[src/rtl/riscv_pkg.sv]
// riscv_pkg: shared core width plus unified memory arbiter state and owner encodings
package riscv_pkg;
    localparam int XLEN = 32;
    typedef enum logic [1:0] {ARB_IDLE, ARB_ISSUE, ARB_WAIT, ARB_RESP} arb_state_t;
    typedef enum logic [1:0] {OWN_NONE, OWN_DATA, OWN_FETCH, OWN_DBG} arb_owner_t;
endpackage

[src/rtl/mem_arb_prio.sv]
// mem_arb_prio: picks the next memory owner; fetch wins when data is idle or fetch has starved
module mem_arb_prio import riscv_pkg::*; #(
    parameter int CW = 3,
    parameter int STARVE_MAX = 4
) (
    input  logic          d_req,
    input  logic          i_req,
    input  logic          dbg_req,
    input  logic [CW-1:0] starve_cnt,
    output arb_owner_t    win
);
    always_comb
        win = (i_req && (starve_cnt == CW'(STARVE_MAX) || !d_req)) ? OWN_FETCH :
              d_req ? OWN_DATA : dbg_req ? OWN_DBG : OWN_NONE;
endmodule

[src/rtl/unified_mem_arbiter.sv]
// unified_mem_arbiter: shares one fixed-latency single-port memory between data, fetch and debug
module unified_mem_arbiter #(
    parameter int XLEN = riscv_pkg::XLEN,
    parameter int MEM_LAT = 2,
    parameter int STARVE_MAX = 4
) (
    input  logic            clk_i,
    input  logic            rst_i,
    input  logic            d_req_i,
    input  logic            d_we_i,
    input  logic [XLEN-1:0] d_addr_i,
    input  logic [XLEN-1:0] d_wdata_i,
    input  logic [3:0]      d_be_i,
    output logic            d_gnt_o,
    output logic            d_rvalid_o,
    output logic [XLEN-1:0] d_rdata_o,
    input  logic            i_req_i,
    input  logic [XLEN-1:0] i_addr_i,
    output logic            i_gnt_o,
    output logic            i_rvalid_o,
    output logic [XLEN-1:0] i_rdata_o,
    input  logic            dbg_req_i,
    input  logic [XLEN-1:0] dbg_addr_i,
    output logic            dbg_gnt_o,
    output logic            dbg_rvalid_o,
    output logic [XLEN-1:0] dbg_rdata_o,
    output logic            mem_req_o,
    output logic            mem_we_o,
    output logic [XLEN-1:0] mem_addr_o,
    output logic [XLEN-1:0] mem_wdata_o,
    output logic [3:0]      mem_be_o,
    input  logic [XLEN-1:0] mem_rdata_i,
    output logic            busy_o
);
    import riscv_pkg::*;
    localparam int LW = $clog2(MEM_LAT + 1);
    localparam int CW = $clog2(STARVE_MAX + 1);
    arb_state_t      state;
    arb_owner_t      owner;
    arb_owner_t      win;
    logic [LW-1:0]   lat_cnt;
    logic [CW-1:0]   starve_cnt;
    logic            we_q;
    logic [XLEN-1:0] addr_q;
    logic [XLEN-1:0] wdata_q;
    logic [3:0]      be_q;
    logic            arb;
    logic            gnt;
    mem_arb_prio #(.CW(CW), .STARVE_MAX(STARVE_MAX)) u_prio (
        .d_req      (d_req_i),
        .i_req      (i_req_i),
        .dbg_req    (dbg_req_i),
        .starve_cnt (starve_cnt),
        .win        (win)
    );
    // no grant is offered while reset is held so nothing is accepted and then dropped
    assign arb          = !rst_i && (state == ARB_IDLE || state == ARB_RESP);
    assign gnt          = arb && win != OWN_NONE;
    assign d_gnt_o      = arb && win == OWN_DATA;
    assign i_gnt_o      = arb && win == OWN_FETCH;
    assign dbg_gnt_o    = arb && win == OWN_DBG;
    assign d_rvalid_o   = state == ARB_RESP && owner == OWN_DATA;
    assign i_rvalid_o   = state == ARB_RESP && owner == OWN_FETCH;
    assign dbg_rvalid_o = state == ARB_RESP && owner == OWN_DBG;
    assign mem_req_o    = state == ARB_ISSUE;
    assign mem_we_o     = mem_req_o && we_q;
    assign mem_addr_o   = addr_q;
    assign mem_wdata_o  = wdata_q;
    assign mem_be_o     = be_q;
    assign busy_o       = state != ARB_IDLE;
    always_ff @(posedge clk_i) begin
        if (rst_i) begin
            state       <= ARB_IDLE;
            owner       <= OWN_NONE;
            lat_cnt     <= '0;
            starve_cnt  <= '0;
            we_q        <= 1'b0;
            addr_q      <= '0;
            wdata_q     <= '0;
            be_q        <= '0;
            d_rdata_o   <= '0;
            i_rdata_o   <= '0;
            dbg_rdata_o <= '0;
        end else begin
            case (state)
                ARB_IDLE, ARB_RESP: begin
                    state <= gnt ? ARB_ISSUE : ARB_IDLE;
                    owner <= win;
                    if (gnt) begin
                        we_q    <= win == OWN_DATA && d_we_i;
                        addr_q  <= (win == OWN_DATA ? d_addr_i : win == OWN_FETCH ? i_addr_i : dbg_addr_i) & ~XLEN'(3);
                        wdata_q <= win == OWN_DATA ? d_wdata_i : '0;
                        be_q    <= win == OWN_DATA ? d_be_i : 4'hF;
                    end
                    if (win == OWN_FETCH)
                        starve_cnt <= '0;
                    else if (win == OWN_DATA)
                        starve_cnt <= !i_req_i ? '0 : starve_cnt == CW'(STARVE_MAX) ? starve_cnt : starve_cnt + 1'b1;
                end
                ARB_ISSUE: begin
                    state   <= ARB_WAIT;
                    lat_cnt <= LW'(MEM_LAT);
                end
                default: begin
                    lat_cnt <= lat_cnt - 1'b1;
                    if (lat_cnt == LW'(1)) begin
                        state <= ARB_RESP;
                        if (!we_q && owner == OWN_DATA) d_rdata_o <= mem_rdata_i;
                        if (!we_q && owner == OWN_FETCH) i_rdata_o <= mem_rdata_i;
                        if (!we_q && owner == OWN_DBG) dbg_rdata_o <= mem_rdata_i;
                    end
                end
            endcase
        end
    end
endmodule

[config.mk]
export PLATFORM = asap7
export DESIGN_NAME = unified_mem_arbiter
export DESIGN_NICKNAME = d
export VERILOG_FILES = /design/src/rtl/riscv_pkg.sv /design/src/rtl/mem_arb_prio.sv /design/src/rtl/unified_mem_arbiter.sv
export SDC_FILE = /design/constraint.sdc
export NUM_CORES = 1
export LEC_CHECK = 0
export BUFFER_PORTS_ARGS = -buffer_cell BUFx3_ASAP7_75t_R
export CORE_MARGIN = 1
export CORE_UTILIZATION = 50
export CORNER = WC
export CTS_BUF_LIST = BUFx16f_ASAP7_75t_R
export DETAILED_ROUTE_END_ITERATION = 12
export PLACE_DENSITY = 0.77
export SETUP_SLACK_MARGIN = 5.0
export SLEW_MARGIN = 10
export SYNTH_ARGS = -nofsm -noshare
export SYNTH_HDL_FRONTEND = slang
export SYNTH_SLANG_ARGS = --single-unit
[constraint.sdc]
# times in ps, capacitances in fF
create_clock -name clk_i -period 710 [get_ports clk_i]
set_clock_uncertainty 20 [all_clocks]
set_input_delay 0 -clock clk_i [delete_from_list [all_inputs] [get_ports clk_i]]
set_output_delay 0 -clock clk_i [all_outputs]
set_load 1 [all_outputs]
[asap7_excerpts/config.mk]
# Some lines of asap7/config.mk
# A value set with ?= is a default, which the design's own settings replace.
export DONT_USE_CELLS          = *x1p*_ASAP7* *xp*_ASAP7*
export DONT_USE_CELLS          += SDF* ICG*
export MIN_ROUTING_LAYER       ?= M2
export MIN_CLK_ROUTING_LAYER   ?= M4
export MAX_ROUTING_LAYER       ?= M7
[asap7_excerpts/tech.lef]
# Some lines of asap7/lef/asap7_tech_1x_201209.lef
LAYER M1
  TYPE ROUTING ;
  DIRECTION VERTICAL ;
  PITCH 0.036 ;
  WIDTH 0.018 ;
END M1
LAYER M2
  TYPE ROUTING ;
  DIRECTION HORIZONTAL ;
  WIDTH 0.018 ;
  PITCH 0.045 0.036 ;
END M2
LAYER M3
  TYPE ROUTING ;
  DIRECTION VERTICAL ;
  PITCH 0.036 ;
  WIDTH 0.018 ;
END M3
LAYER M4
  TYPE ROUTING ;
  DIRECTION HORIZONTAL ;
  PITCH 0.048 ;
  WIDTH 0.024 ;
END M4
LAYER M5
  TYPE ROUTING ;
  DIRECTION VERTICAL ;
  PITCH 0.048 ;
  WIDTH 0.024 ;
END M5
LAYER M6
  TYPE ROUTING ;
  DIRECTION HORIZONTAL ;
  PITCH 0.064 ;
  WIDTH 0.032 ;
END M6
LAYER M7
  TYPE ROUTING ;
  DIRECTION VERTICAL ;
  PITCH 0.064 ;
  WIDTH 0.032 ;
  TYPE ROUTING ;
  DIRECTION VERTICAL ;
END M7
# Some lines of asap7/lef/asap7sc7p5t_28_R_1x_220121a.lef
SITE asap7sc7p5t
  CLASS CORE ;
  SIZE 0.054 BY 0.270 ;
END asap7sc7p5t
[asap7_excerpts/setRC.tcl]
# Some lines of asap7/setRC.tcl
# Resistance in kohm and capacitance in fF, per um of wire. Final timing uses extracted values instead.
set_layer_rc -layer M2 -resistance 4.62311E-02 -capacitance 1.84542E-01
set_layer_rc -layer M3 -resistance 3.63251E-02 -capacitance 1.53955E-01
set_layer_rc -layer M4 -resistance 2.03083E-02 -capacitance 1.89434E-01
set_layer_rc -layer M5 -resistance 1.93005E-02 -capacitance 1.71593E-01
set_layer_rc -layer M6 -resistance 1.18619E-02 -capacitance 1.76146E-01
set_layer_rc -layer M7 -resistance 1.25311E-02 -capacitance 1.47030E-01
set_wire_rc -signal -resistance 3.23151E-02 -capacitance 1.73323E-01
set_wire_rc -clock -resistance 5.13971E-02 -capacitance 1.44549E-01
[asap7_excerpts/cells.lib]
/* Parts of the Liberty data used for synthesis and timing (excerpt, values as in the source). It
   holds, for a selection of cell families, the type with the most total area after synthesis of the
   first run. It also covers part of the worst setup path after synthesis of the first run. Delay
   tables are given for some arcs of that path. All files have the units and conditions of the
   first. Other cells, attributes and tables are omitted. */
/* asap7/lib/NLDM/asap7sc7p5t_AO_RVT_SS_nldm_211120.lib.gz */
library (asap7sc7p5t_AO_RVT_SS_nldm_211120) {
  delay_model : table_lookup;
  capacitive_load_unit (1,ff);
  leakage_power_unit : "1pW";
  time_unit : "1ps";
  voltage_unit : "1V";
  nom_temperature : 100;
  nom_voltage : 0.63;
  operating_conditions (PVT_0P63V_100C) {
    process : 1;
    temperature : 100;
    voltage : 0.63;
  }
  cell (AO21x1_ASAP7_75t_R) {
    area : 0.08748;
    leakage_power () {
      value : 1595.57;
    }
    pin (Y) {
      direction : output;
      function : "(A1 * A2) + (B)";
    }
    pin (A1) {
      direction : input;
      capacitance : 0.514506;
    }
    pin (A2) {
      direction : input;
      capacitance : 0.528252;
    }
    pin (B) {
      direction : input;
      capacitance : 0.529141;
    }
  }
}
/* asap7/lib/NLDM/asap7sc7p5t_INVBUF_RVT_SS_nldm_220122.lib.gz */
library (asap7sc7p5t_INVBUF_RVT_SS_nldm_211120) {
  cell (BUFx2_ASAP7_75t_R) {
    area : 0.0729;
    leakage_power () {
      value : 1885.9;
    }
    pin (Y) {
      direction : output;
      function : "A";
    }
    pin (A) {
      direction : input;
      capacitance : 0.5065;
    }
  }
  cell (INVx1_ASAP7_75t_R) {
    area : 0.04374;
    leakage_power () {
      value : 707.158;
    }
    pin (Y) {
      direction : output;
      function : "!A";
    }
    pin (A) {
      direction : input;
      capacitance : 0.578766;
    }
  }
}
/* asap7/lib/NLDM/asap7sc7p5t_OA_RVT_SS_nldm_211120.lib.gz */
library (asap7sc7p5t_OA_RVT_SS_nldm_211120) {
  cell (OA211x2_ASAP7_75t_R) {
    area : 0.11664;
    leakage_power () {
      value : 2244.72;
    }
    pin (Y) {
      direction : output;
      function : "(A1 * B * C) + (A2 * B * C)";
    }
    pin (A1) {
      direction : input;
      capacitance : 0.452518;
    }
    pin (A2) {
      direction : input;
      capacitance : 0.481403;
    }
    pin (B) {
      direction : input;
      capacitance : 0.364942;
    }
    pin (C) {
      direction : input;
      capacitance : 0.375156;
    }
  }
}
/* asap7/lib/NLDM/asap7sc7p5t_SEQ_RVT_SS_nldm_220123.lib */
library (asap7sc7p5t_SEQ_RVT_SS_nldm_220123) {
  lu_table_template (delay_template_7x7) {
    variable_1 : input_net_transition;
    variable_2 : total_output_net_capacitance;
  }
  cell (DFFHQNx1_ASAP7_75t_R) {
    area : 0.2916;
    leakage_power () {
      value : 3148.24;
    }
    pin (QN) {
      direction : output;
      function : "IQN";
      timing () {
        related_pin : "CLK";
        timing_sense : non_unate;
        timing_type : rising_edge;
        cell_fall (delay_template_7x7) {
          index_1 ("5, 10, 20, 40, 80, 160, 320");
          index_2 ("0.72, 1.44, 2.88, 5.76, 11.52, 23.04, 46.08");
          values ( \
            "68.9433, 77.2515, 90.3294, 109.369, 140.568, 197.644, 309.42", \
            "70.7562, 79.0601, 92.1511, 111.196, 142.39, 199.458, 311.233", \
            "74.375, 82.6789, 95.7604, 114.813, 145.952, 203.077, 314.854", \
            "81.2066, 89.5065, 102.591, 121.647, 152.842, 209.916, 321.694", \
            "91.8459, 100.137, 113.216, 132.27, 163.476, 220.554, 332.333", \
            "106.723, 115.02, 128.135, 147.19, 178.431, 235.508, 347.295", \
            "127.73, 135.986, 149.019, 168.13, 199.333, 256.593, 368.331" \
          );
        }
      }
    }
    pin (CLK) {
      direction : input;
      capacitance : 0.446638;
    }
    pin (D) {
      direction : input;
      capacitance : 0.524726;
    }
    ff (IQN,IQNN) {
      clocked_on : "CLK";
      next_state : "!D";
    }
  }
}
/* asap7/lib/NLDM/asap7sc7p5t_SIMPLE_RVT_SS_nldm_211120.lib.gz */
library (asap7sc7p5t_SIMPLE_RVT_SS_nldm_211120) {
  lu_table_template (delay_template_7x7_x1) {
    variable_1 : input_net_transition;
    variable_2 : total_output_net_capacitance;
  }
  cell (AND3x1_ASAP7_75t_R) {
    area : 0.08748;
    pin (Y) {
      direction : output;
      function : "(A * B * C)";
      timing () {
        related_pin : "B";
        timing_sense : positive_unate;
        timing_type : combinational;
        cell_rise (delay_template_7x7_x1) {
          index_1 ("5, 10, 20, 40, 80, 160, 320");
          index_2 ("0.72, 1.44, 2.88, 5.76, 11.52, 23.04, 46.08");
          values ( \
            "33.6569, 39.564, 49.8215, 68.7837, 105.788, 179.452, 326.543", \
            "34.9345, 40.8306, 51.0762, 70.0418, 107.052, 180.686, 327.81", \
            "37.3614, 43.2361, 53.491, 72.458, 109.476, 183.121, 330.244", \
            "42.0792, 47.922, 58.1606, 77.1528, 114.174, 187.835, 334.959", \
            "49.7232, 55.8127, 66.2877, 85.4191, 122.484, 196.174, 343.306", \
            "61.1258, 67.4347, 78.0918, 97.4716, 134.817, 208.641, 355.692", \
            "77.8002, 84.6738, 95.8631, 115.464, 152.936, 227.205, 374.672" \
          );
        }
      }
    }
    pin (A) {
      direction : input;
      capacitance : 0.548668;
    }
    pin (B) {
      direction : input;
      capacitance : 0.511133;
    }
    pin (C) {
      direction : input;
      capacitance : 0.510343;
    }
  }
}
Use of the excerpt's cells after synthesis of the first run:

Instances and area
* DFFHQNx1: count 172, total area 50.155 µm²
* AO21x1: count 134, total area 11.722 µm²
* OA211x2: count 97, total area 11.314 µm²
* BUFx2: count 147, total area 10.716 µm²
* INVx1: count 179, total area 7.829 µm²
* AND3x1: count 8, total area 0.700 µm²
* types not in the excerpt (27): count 303, total area 31.989 µm²
* total: count 1040, total area 124.426 µm²

Slew, load and delay along the worst setup path after synthesis of the first run:

OpenSTA, ideal clock, no wires.

* kind: reg2reg
* launch clock arrival: 0.0 ps

Arcs
* DFFHQNx1: pins CLK->QN, edges rise->fall, input slew 0.0 ps, load capacitance 2.17 fF, cell delay 82.1 ps, output arrival 82.1 ps
* BUFx12f: pins A->Y, edges fall->fall, input slew 47.7 ps, load capacitance 8.24 fF, cell delay 39.4 ps, output arrival 121.5 ps
* XNOR2x1: pins A->Y, edges fall->rise, input slew 16.1 ps, load capacitance 6.65 fF, cell delay 56.1 ps, output arrival 177.6 ps
* AND3x1: pins B->Y, edges rise->rise, input slew 106.2 ps, load capacitance 1.12 fF, cell delay 56.9 ps, output arrival 234.4 ps
* BUFx6f: pins A->Y, edges rise->rise, input slew 27.8 ps, load capacitance 4.95 fF, cell delay 31.4 ps, output arrival 265.8 ps
* AND2x4: pins B->Y, edges rise->rise, input slew 18.3 ps, load capacitance 6.08 fF, cell delay 37.3 ps, output arrival 303.1 ps
* BUFx6f: pins A->Y, edges rise->rise, input slew 29.2 ps, load capacitance 4.15 fF, cell delay 30.8 ps, output arrival 333.9 ps
* AO32x1: pins B1->Y, edges rise->rise, input slew 16.6 ps, load capacitance 0.59 fF, cell delay 35.5 ps, output arrival 369.4 ps
* BUFx3: pins A->Y, edges rise->rise, input slew 19.7 ps, load capacitance 0.52 fF, cell delay 24.7 ps, output arrival 394.0 ps

* arrival: 394.0 ps
* required time: 662.7 ps
* slack: 268.6 ps

==> flow_metrics.tcl, run 1 <==
set metrics [dict create \
    grt_pass1_vias 10300 \
    power_mw 0.657 \
    yosys-top-cells-count "179 x INVx1, 172 x DFFHQNx1, 147 x BUFx2" \
    arrival_ps 649 \
    final_antenna_net_count 0 \
    placementRows 58 \
    drive_above_1_share_pct 58.3 \
    hold_start "d_wdata_i[19]" \
    final_max_slew_viol_count 0 \
    cts_tree "built" \
    ioPinCount 343 \
    whs_ps 3.00 \
    hp-class "input pin to flip-flop" \
    place_hpwl_mm 2.02 \
    die_area_um2 316 \
    regToRegStartpoint "state[1]$_SDFFE_PP0P_" \
    finalWorstPathRequiredPeriod_ps 608 \
    whs_path_depth 5 \
    die_w_um 17.8 \
    slew-limit-headroom_pct 24.4 \
    initial_core_util_pct 50.6 \
    wl_mm 3.45 \
    finalNetCount 1705 \
    htree_levels 4 \
    overflow 0 \
    power_leakage_nw 2620 \
    fin_setup_tns_ps 0 \
    yosys.area.top_type "DFFHQNx1" \
    cp-end-kind "flip-flop" \
    syn_to_final_growth_pct 40.8 \
    rsz0062_at_grt "no" \
    reg2reg_setup_slack_ps 102 \
    multiInputGateArea_um2 49.3 \
    synth.most_common_cell "INVx1" \
    fmax_mhz 1650 \
    gp_congestion 0.563 \
    post-route-drc-count 0 \
    viasPerCell 6.69 \
    async_flop_share_pct 0 \
    r2r-end "i_rdata_o[9]$_SDFFE_PP0P_" \
    ys_types 33 \
    syn_area_per_cell_um2 0.120 \
    reg2regPathDepth 6 \
    grt_pass1_wl_mm 5.12 \
    fillCellCount 1129 \
    wire_per_inst_um 2.08 \
    setup_viol 0 \
    fin_crit_sh_pct 85.6 \
    syn_area_um2 124 \
    tightest_slew_ps 242 \
    synth_area_leaders "DFFHQNx1 40%, AO21x1 9.4%, OA211x2 9.1%" \
    port_buffers 334 \
    worst-setup-path-type "flip-flop to flip-flop" \
    grt_max_degree 139 \
    ys.flop_type "DFFHQNx1" \
    die_h_um 17.8 \
    grt_usage_pct 12.3 \
    syn_inst 1040 \
    n_antenna_cell 0 \
    worst_ep_required_time_ps 752 \
    holdPathEnd "mem_wdata_o[19]$_SDFFE_PP0P_" \
    powerDensity_nw_per_um2 3750 \
    synth_top_area_share_pct 40.3 \
    max_cap_violations 0 \
    seq_area_um2 50.2 \
    cts.sinks 172 \
    dr.first_iter.drc_count 254 \
    clock_path_buffers 2 \
    peakVddDrop_mv 2.35 \
    cts_buffers 17 \
    clk_latency_ps 83 \
    firstDrtPassIters 4 \
    cp-start-kind "flip-flop" \
    dp.cells 1291 \
    clk_pin_slew_ps 23 \
    synth-seq-cells 172 \
    clock-root-buffer "BUFx16f" \
    vias 11100 \
    crit_path_max_fanout 77 \
    ys_seq_area_share_pct 40.3 \
    layout.cells.non_filler 1662 \
    core_um2 246 \
    hold_violations 0 \
    status "finished, final reports clean" \
    yosys_warnings 1 \
    startpoint "state[1]$_SDFFE_PP0P_" \
]
layout make-up:
cell class	count	area share [%]
Clock inverter	10	1.17
Multi-Input combinational cell	475	28.1
Sequential cell	172	28.6
Tap cell	116	1.93
Tie cell	2	0.0499
Clock buffer	20	3.66
Inverter	180	4.54
Timing Repair Buffer	687	31.9
routing by layer:
layer / vias to the layer above / routed length, um / global-route usage (%)
M5: 0 / 167 / 3.83
M2: 5716 / 1120 / 24.8
M4: 208 / 443 / 6.08
M1: 4316 / - / -
M7: - / 0 / 0
M3: 872 / 1720 / 25.4
M6: 0 / 0 / 0
kinds of logic after synthesis:
family / count (synthesis) / synth area share (%)
other: 1 / 0.0352
AND/OR/NAND/NOR: 136 / 10.1
AO/OA/AOI/OAI: 335 / 29.0
flip-flops: 172 / 40.3
buffers and inverters: 392 / 20.0
XOR/XNOR: 4 / 0.527
flip-flops by register name, indices dropped and copies added (netlist names):
signal	flops
starve_cnt	3
state	2
mem_be_o	4
mem_addr_o	30
d_rdata_o	32
lat_cnt	2
owner	2
i_rdata_o	32
we_q	1
dbg_rdata_o	32
mem_wdata_o	32
power breakdown:
group | leakage, nW | total (mW) | internal [mW] | switching (mW)
clock | 159 | 0.261 | 0.158 | 0.103
combinational | 2010 | 0.142 | 0.0787 | 0.0608
sequential | 451 | 0.255 | 0.247 | 0.00742
total | 2620 | 0.657 | 0.484 | 0.171
worst max-delay path by stage:
stage                                   endpoint  slack, ps  depth (start not counted)
floorplan           mem_wdata_o[10]$_SDFFE_PP0P_        269                          8
global placement      i_rdata_o[29]$_SDFFE_PP0P_        134                          5
detailed placement    i_rdata_o[30]$_SDFFE_PP0P_        133                          5
CTS                    i_rdata_o[9]$_SDFFE_PP0P_        113                          6
global route           i_rdata_o[9]$_SDFFE_PP0P_         87                          6
finish                 i_rdata_o[9]$_SDFFE_PP0P_        102                          6
repair_timing:
action                                 4_1_cts  5_1_grt
hold buffers                               269       70
endpoints found under the hold margin      169       21
setup buffers                                0        0
resized for setup                            0        0
critical path: stages (launching register included):
cell and delay (ps):
DFFHQNx1 133, INVx3 36, AND5x2 125, BUFx5 121, AO21x1 55, OA211x2 39
BUFx2 28
cells in the final DEF (no fill, tap or decap), drive strengths merged:
cell,count
BUF,707
OR4,1
OA31,1
AO32,35
NOR2,4
OR2,31
AO21,134
AND3,8
CKINVDC,5
AOI211,1
NAND2,10
AND4,4
XNOR2,3
OA211,97
DFFHQN,172
OAI22,30
OAI21,31
INV,185
AND5,2
OR3,35
XOR2,1
AND2,40
TIELO,2
OA21,6
NAND3,1
metrics by stage:
step / setup slack (ps) / instance area (um2) / util, %
after global routing: 86.8 / 175 / 71.2
after CTS: 113 / 169 / 68.8
after global placement: 134 / 141 / 57.4
final: 102 / 175 / 71.2
after floorplan: 269 / 124 / -
after detailed placement: 133 / 141 / 57.4
(Power assumes the default switching activity.)
==> inputs of run 2 (changes only) <==
Settings changed: RECOVER_POWER set to 25.
Clock period 710 ps to 690 ps, I/O delays scaled along.
==> run 2 against run 1 <==
  * Register-to-register slack better by 22 ps
  * Worst hold slack worse by 1.3 ps
  * Worst setup slack better by 12 ps
==> flow_metrics.tcl, run 2 (synthesis results as in run 1) <==
set metrics [dict create \
    worst-setup-path-type "flip-flop to primary output" \
    dp.cells 1292 \
    arrival_ps 556 \
    drive_above_1_share_pct 58.3 \
    post-route-drc-count 0 \
    hp-class "input pin to flip-flop" \
    clock-root-buffer "BUFx16f" \
    slew-limit-headroom_pct 25.7 \
    cts.sinks 172 \
    finalNetCount 1704 \
    cts_tree "built" \
    finalWorstPathRequiredPeriod_ps 576 \
    setup_viol 0 \
    r2r-end "mem_addr_o[16]$_SDFFE_PP0P_" \
    final_antenna_net_count 0 \
    n_antenna_cell 0 \
    fin_setup_tns_ps 0 \
    final_common_cell "BUFx2" \
    wire_per_inst_um 2.08 \
    grt_pass1_wl_mm 5.14 \
    die_area_um2 316 \
    rsz0062_at_grt "no" \
    dpl_cell_area_um2 141 \
    startpoint "state[1]$_SDFFE_PP0P_" \
    worst_ep_required_time_ps 670 \
    gp_congestion 0.564 \
    vias 11200 \
    max_cap_violations 0 \
    clk_pin_slew_ps 20 \
    post_cts.repair.setup_buffers 0 \
    final_max_slew_viol_count 0 \
    viasPerCell 6.72 \
    peakVddDrop_mv 2.46 \
    dr.first_iter.drc_count 226 \
    placementRows 58 \
    power_leakage_nw 2520 \
    cp-end-kind "primary output" \
    layout_common_cells "433 x BUFx2, 252 x BUFx3, 178 x INVx1" \
    hold_violations 0 \
    regToRegStartpoint "state[1]$_SDFFE_PP0P_" \
    port_buffers 334 \
    grt_max_degree 76 \
    reg2reg_setup_slack_ps 124 \
    htree_levels 4 \
    clock_path_buffers 2 \
    core_um2 246 \
    ioPinCount 343 \
    syn_to_final_growth_pct 39.8 \
    status "finished, final reports clean" \
    layout.cells.non_filler 1662 \
    wl_mm 3.46 \
    cp-start-kind "flip-flop" \
    fillCellCount 1211 \
    clk_latency_ps 82 \
    ctsHoldBuffers 268 \
    fin_crit_sh_pct 83.4 \
    place_hpwl_mm 2.03 \
    grt_usage_pct 12.4 \
    initial_core_util_pct 50.6 \
    fmax_mhz 1740 \
    reg2regPathDepth 7 \
    die_w_um 17.8 \
    crit_path_max_fanout 34 \
    final_cell_area_um2 174 \
    cts_buffers 17 \
    grt_pass1_vias 10400 \
    crit_path_end "d_gnt_o" \
    die_h_um 17.8 \
    overflow 0 \
    firstDrtPassIters 4 \
    post_cts_resized 0 \
    powerDensity_nw_per_um2 3950 \
    tightest_slew_ps 238 \
]
-- run 2: routing by layer --
layer	track usage, %	routed length [um]	up-vias
M1	-	-	4316
M2	25.2	1160	5802
M3	25.6	1720	856
M4	5.96	421	197
M5	3.55	155	0
M6	0	0	0
M7	0	0	-
-- run 2: report_power, final --
group	internal [mW]	switching [mW]	total, mW
Sequential	0.254	0.00691	0.262
Combinational	0.0785	0.0630	0.143
Clock	0.172	0.110	0.282
Total	0.505	0.180	0.688
-- run 2: worst min-delay path by stage --
stage | depth (start not counted) | end | startpoint | slack, ps
6_report | 4 | i_rdata_o[29]$_SDFFE_PP0P_ | mem_rdata_i[29] | 2
5_1_grt | 5 | mem_wdata_o[22]$_SDFFE_PP0P_ | d_wdata_i[22] | 0.5
4_1_cts | 4 | mem_addr_o[31]$_SDFFE_PP0P_ | dbg_addr_i[31] | -39
3_5_place_dp | 2 | mem_wdata_o[8]$_SDFFE_PP0P_ | d_wdata_i[8] | 15
3_3_place_gp | 2 | mem_wdata_o[30]$_SDFFE_PP0P_ | d_wdata_i[30] | 14
2_1_floorplan | 1 | dbg_gnt_o | dbg_req_i | 3
-- run 2: cell type report --
class / instances / area, um2 / area share, %
tie: 2 / 0.0875 / 0.0503
timing repair buffer: 686 / 53.7 / 30.9
multi-input combinational: 475 / 49.3 / 28.3
clock inverter: 10 / 2.62 / 1.51
clock buffer: 21 / 6.74 / 3.87
sequential: 172 / 50.2 / 28.8
inverter: 180 / 7.95 / 4.57
tap: 116 / 3.38 / 1.94
-- run 2: worst max-delay path, stage by stage (launching register included) --
cell and delay (ps):
DFFHQNx1 89, BUFx2 60, XNOR2x1 75, AND3x1 111, AND2x4 84, BUFx3 45
-- run 2: per-stage QoR --
step	total power, mW	setup WS (ps)	hold WS [ps]	utilization, %
4_1_cts	0.678	121	-39.3	69.1
2_1_floorplan	0.341	249	2.55	-
5_1_grt	0.703	97.7	0.534	70.7
3_5_place_dp	0.375	152	15.0	57.3
3_3_place_gp	0.374	159	14.5	57.3
6_report	0.688	114	1.69	70.7
==> inputs of run 3 (changes only) <==
Settings changed: CORE_UTILIZATION 50 to 47, PLACE_DENSITY 0.77 to 0.76.
Clock period 690 ps to 516 ps, I/O delays scaled along.
==> run 3 against run 2 <==
  * Cell count grew 1.3%
  * Sequential share of layout area fell by 0.11 points
  * Register-to-register slack lost 98 ps
  * Critical path type is now flip-flop to flip-flop
  * Largest power group is now registers
==> flow_metrics.tcl, run 3 (synthesis results as in run 1) <==
set metrics [dict create \
    status "finished, final reports clean" \
    drive_above_1_share_pct 58.8 \
    m2_usage_pct 23.7 \
    grt_max_degree 81 \
    final_max_slew_viol_count 0 \
    worst_ep_required_time_ps 559 \
    n_antenna_cell 0 \
    p_int_mw 0.655 \
    power_leakage_nw 2550 \
    crit_path_max_incr_delay_ps 116 \
    crit_path_top_delay_cell "DFFHQNx1" \
    powerDensity_nw_per_um2 5110 \
    clock_power_share_pct 39.1 \
    dp_slack_ps 46.5 \
    final_common_cell "BUFx2" \
    ioPinCount 343 \
    startpoint "state[1]$_SDFFE_PP0P_" \
    fin_setup_tns_ps 0 \
    clock-root-buffer "BUFx16f" \
    switching_power_mw 0.235 \
    wl_mm 3.45 \
    placementRows 59 \
    dr.first_iter.drc_count 227 \
    slew-limit-headroom_pct 39.0 \
    vias 11100 \
    rsz0062_at_grt "no" \
    die_w_um 18.3 \
    regToRegStartpoint "state[1]$_SDFFE_PP0P_" \
    core_um2 258 \
    m3_usage_pct 23.5 \
    final_antenna_net_count 0 \
    layout_setup_ws_ps 26.5 \
    grt_pass1_wl_mm 5.09 \
    syn_to_final_growth_pct 40.3 \
    dr_wl_m3_mm 1.72 \
    grt_pass1_vias 10200 \
    max_cap_violations 0 \
    cp-start-kind "flip-flop" \
    dpl_cell_area_um2 142 \
    wl_m2_mm 1.14 \
    finalNetCount 1723 \
    post-route-drc-count 0 \
    setup_viol 0 \
    hold_violations 0 \
    cts_tree "built" \
    fmax_mhz 2040 \
    m4_length_um 444 \
    tightest_slew_ps 195 \
    reg2reg_setup_slack_ps 26 \
    layout_common_cells "443 x BUFx2, 257 x BUFx3, 179 x INVx1" \
    path_cells "INVx3 -> AND5x2 -> BUFx3 -> AO21x1 -> OA211x2 -> BUFx2" \
    initial_core_util_pct 48.2 \
    hold_start "mem_rdata_i[24]" \
    p_comb_share_pct 21.6 \
    htree_levels 4 \
    cp-end-kind "flip-flop" \
    overflow 0 \
    hp-class "input pin to flip-flop" \
    grt_usage_pct 11.6 \
    m4_usage_pct 5.41 \
    peakVddDrop_mv 3.50 \
    viasPerCell 6.61 \
    crit_path_max_fanout 35 \
    place_hpwl_mm 2.12 \
    gp_congestion 0.556 \
    post_cts_resized 0 \
    die_h_um 18.3 \
    arrival_ps 532 \
    clock_path_buffers 2 \
    clk_pin_slew_ps 19 \
    fillCellCount 1264 \
    critPathTopFamily "buffers and inverters" \
    port_buffers 334 \
    finalWorstPathRequiredPeriod_ps 490 \
    p_seq_share_pct 39.3 \
    cts_buffers 17 \
    path_buf_inv 3 \
    final_cell_area_um2 175 \
    wire_per_inst_um 2.05 \
    swShare_pct 26.3 \
    top_usage_layer "M2" \
    fin_crit_sh_pct 94.9 \
    firstDrtPassIters 4 \
    die_area_um2 334 \
    clk_latency_ps 83 \
    worst-setup-path-type "flip-flop to flip-flop" \
    cts.sinks 172 \
]
run 3: path summary, 6_finish.rpt:
check / end / cells past startpoint
max reg2reg: i_rdata_o[11]$_SDFFE_PP0P_ / 6
min reg2reg: dbg_rdata_o[17]$_SDFFE_PP0P_ / 2
min: i_rdata_o[24]$_SDFFE_PP0P_ / 4
max: i_rdata_o[11]$_SDFFE_PP0P_ / 6
run 3: repair_timing:
action / CTS / global route
setup buffers: 0 / 4
endpoints found under the setup margin: 0 / 7
hold endpoints to repair: 169 / 18
hold buffers: 267 / 82
run 3: power by group through the flow:
| stage | Clock, mW | Sequential (mW) | Combinational (mW) |
|---|---|---|---|
| CTS | 0.352 | 0.351 | 0.177 |
| finish | 0.349 | 0.351 | 0.193 |
| detailed placement | 0 | 0.359 | 0.143 |
| global placement | 0 | 0.359 | 0.143 |
| floorplan | 0 | 0.358 | 0.0982 |
| global route | 0.360 | 0.352 | 0.201 |
run 3: worst reg2reg max path, delay by kind of cell (launching register included):
family | cells | stage delay (ps)
flip-flops | 1 | 116
AND/OR/NAND/NOR | 1 | 92
AO/OA/AOI/OAI | 2 | 92
buffers and inverters | 3 | 152
run 3: final cells by class:
class,instances,area (um2),area share (%)
Timing Repair Buffer,705,55.4,31.7
Tie cell,2,0.0875,0.0501
Inverter,180,7.95,4.55
Sequential cell,172,50.2,28.7
Tap cell,118,3.44,1.97
Clock inverter,12,2.19,1.25
Clock buffer,19,6.09,3.49
Multi-Input combinational cell,475,49.3,28.2
run 3: layer usage:
metal	share of wire, %	vias to the layer above
M5	4.2	0
M3	50	873
M4	13	188
M7	0	-
M6	0	0
M1	-	4354
M2	33	5716
run 3: stage by stage:
stage	cells	utilization, %	power (mW)	hold slack, ps
2_1_floorplan	1041	-	0.456	2.55
3_3_place_gp	1299	55.0	0.502	14.5
3_5_place_dp	1299	55.0	0.503	14.9
4_1_cts	1597	65.7	0.880	-39.5
5_1_grt	1683	67.7	0.913	0.0697
6_report	1683	67.7	0.892	1.91
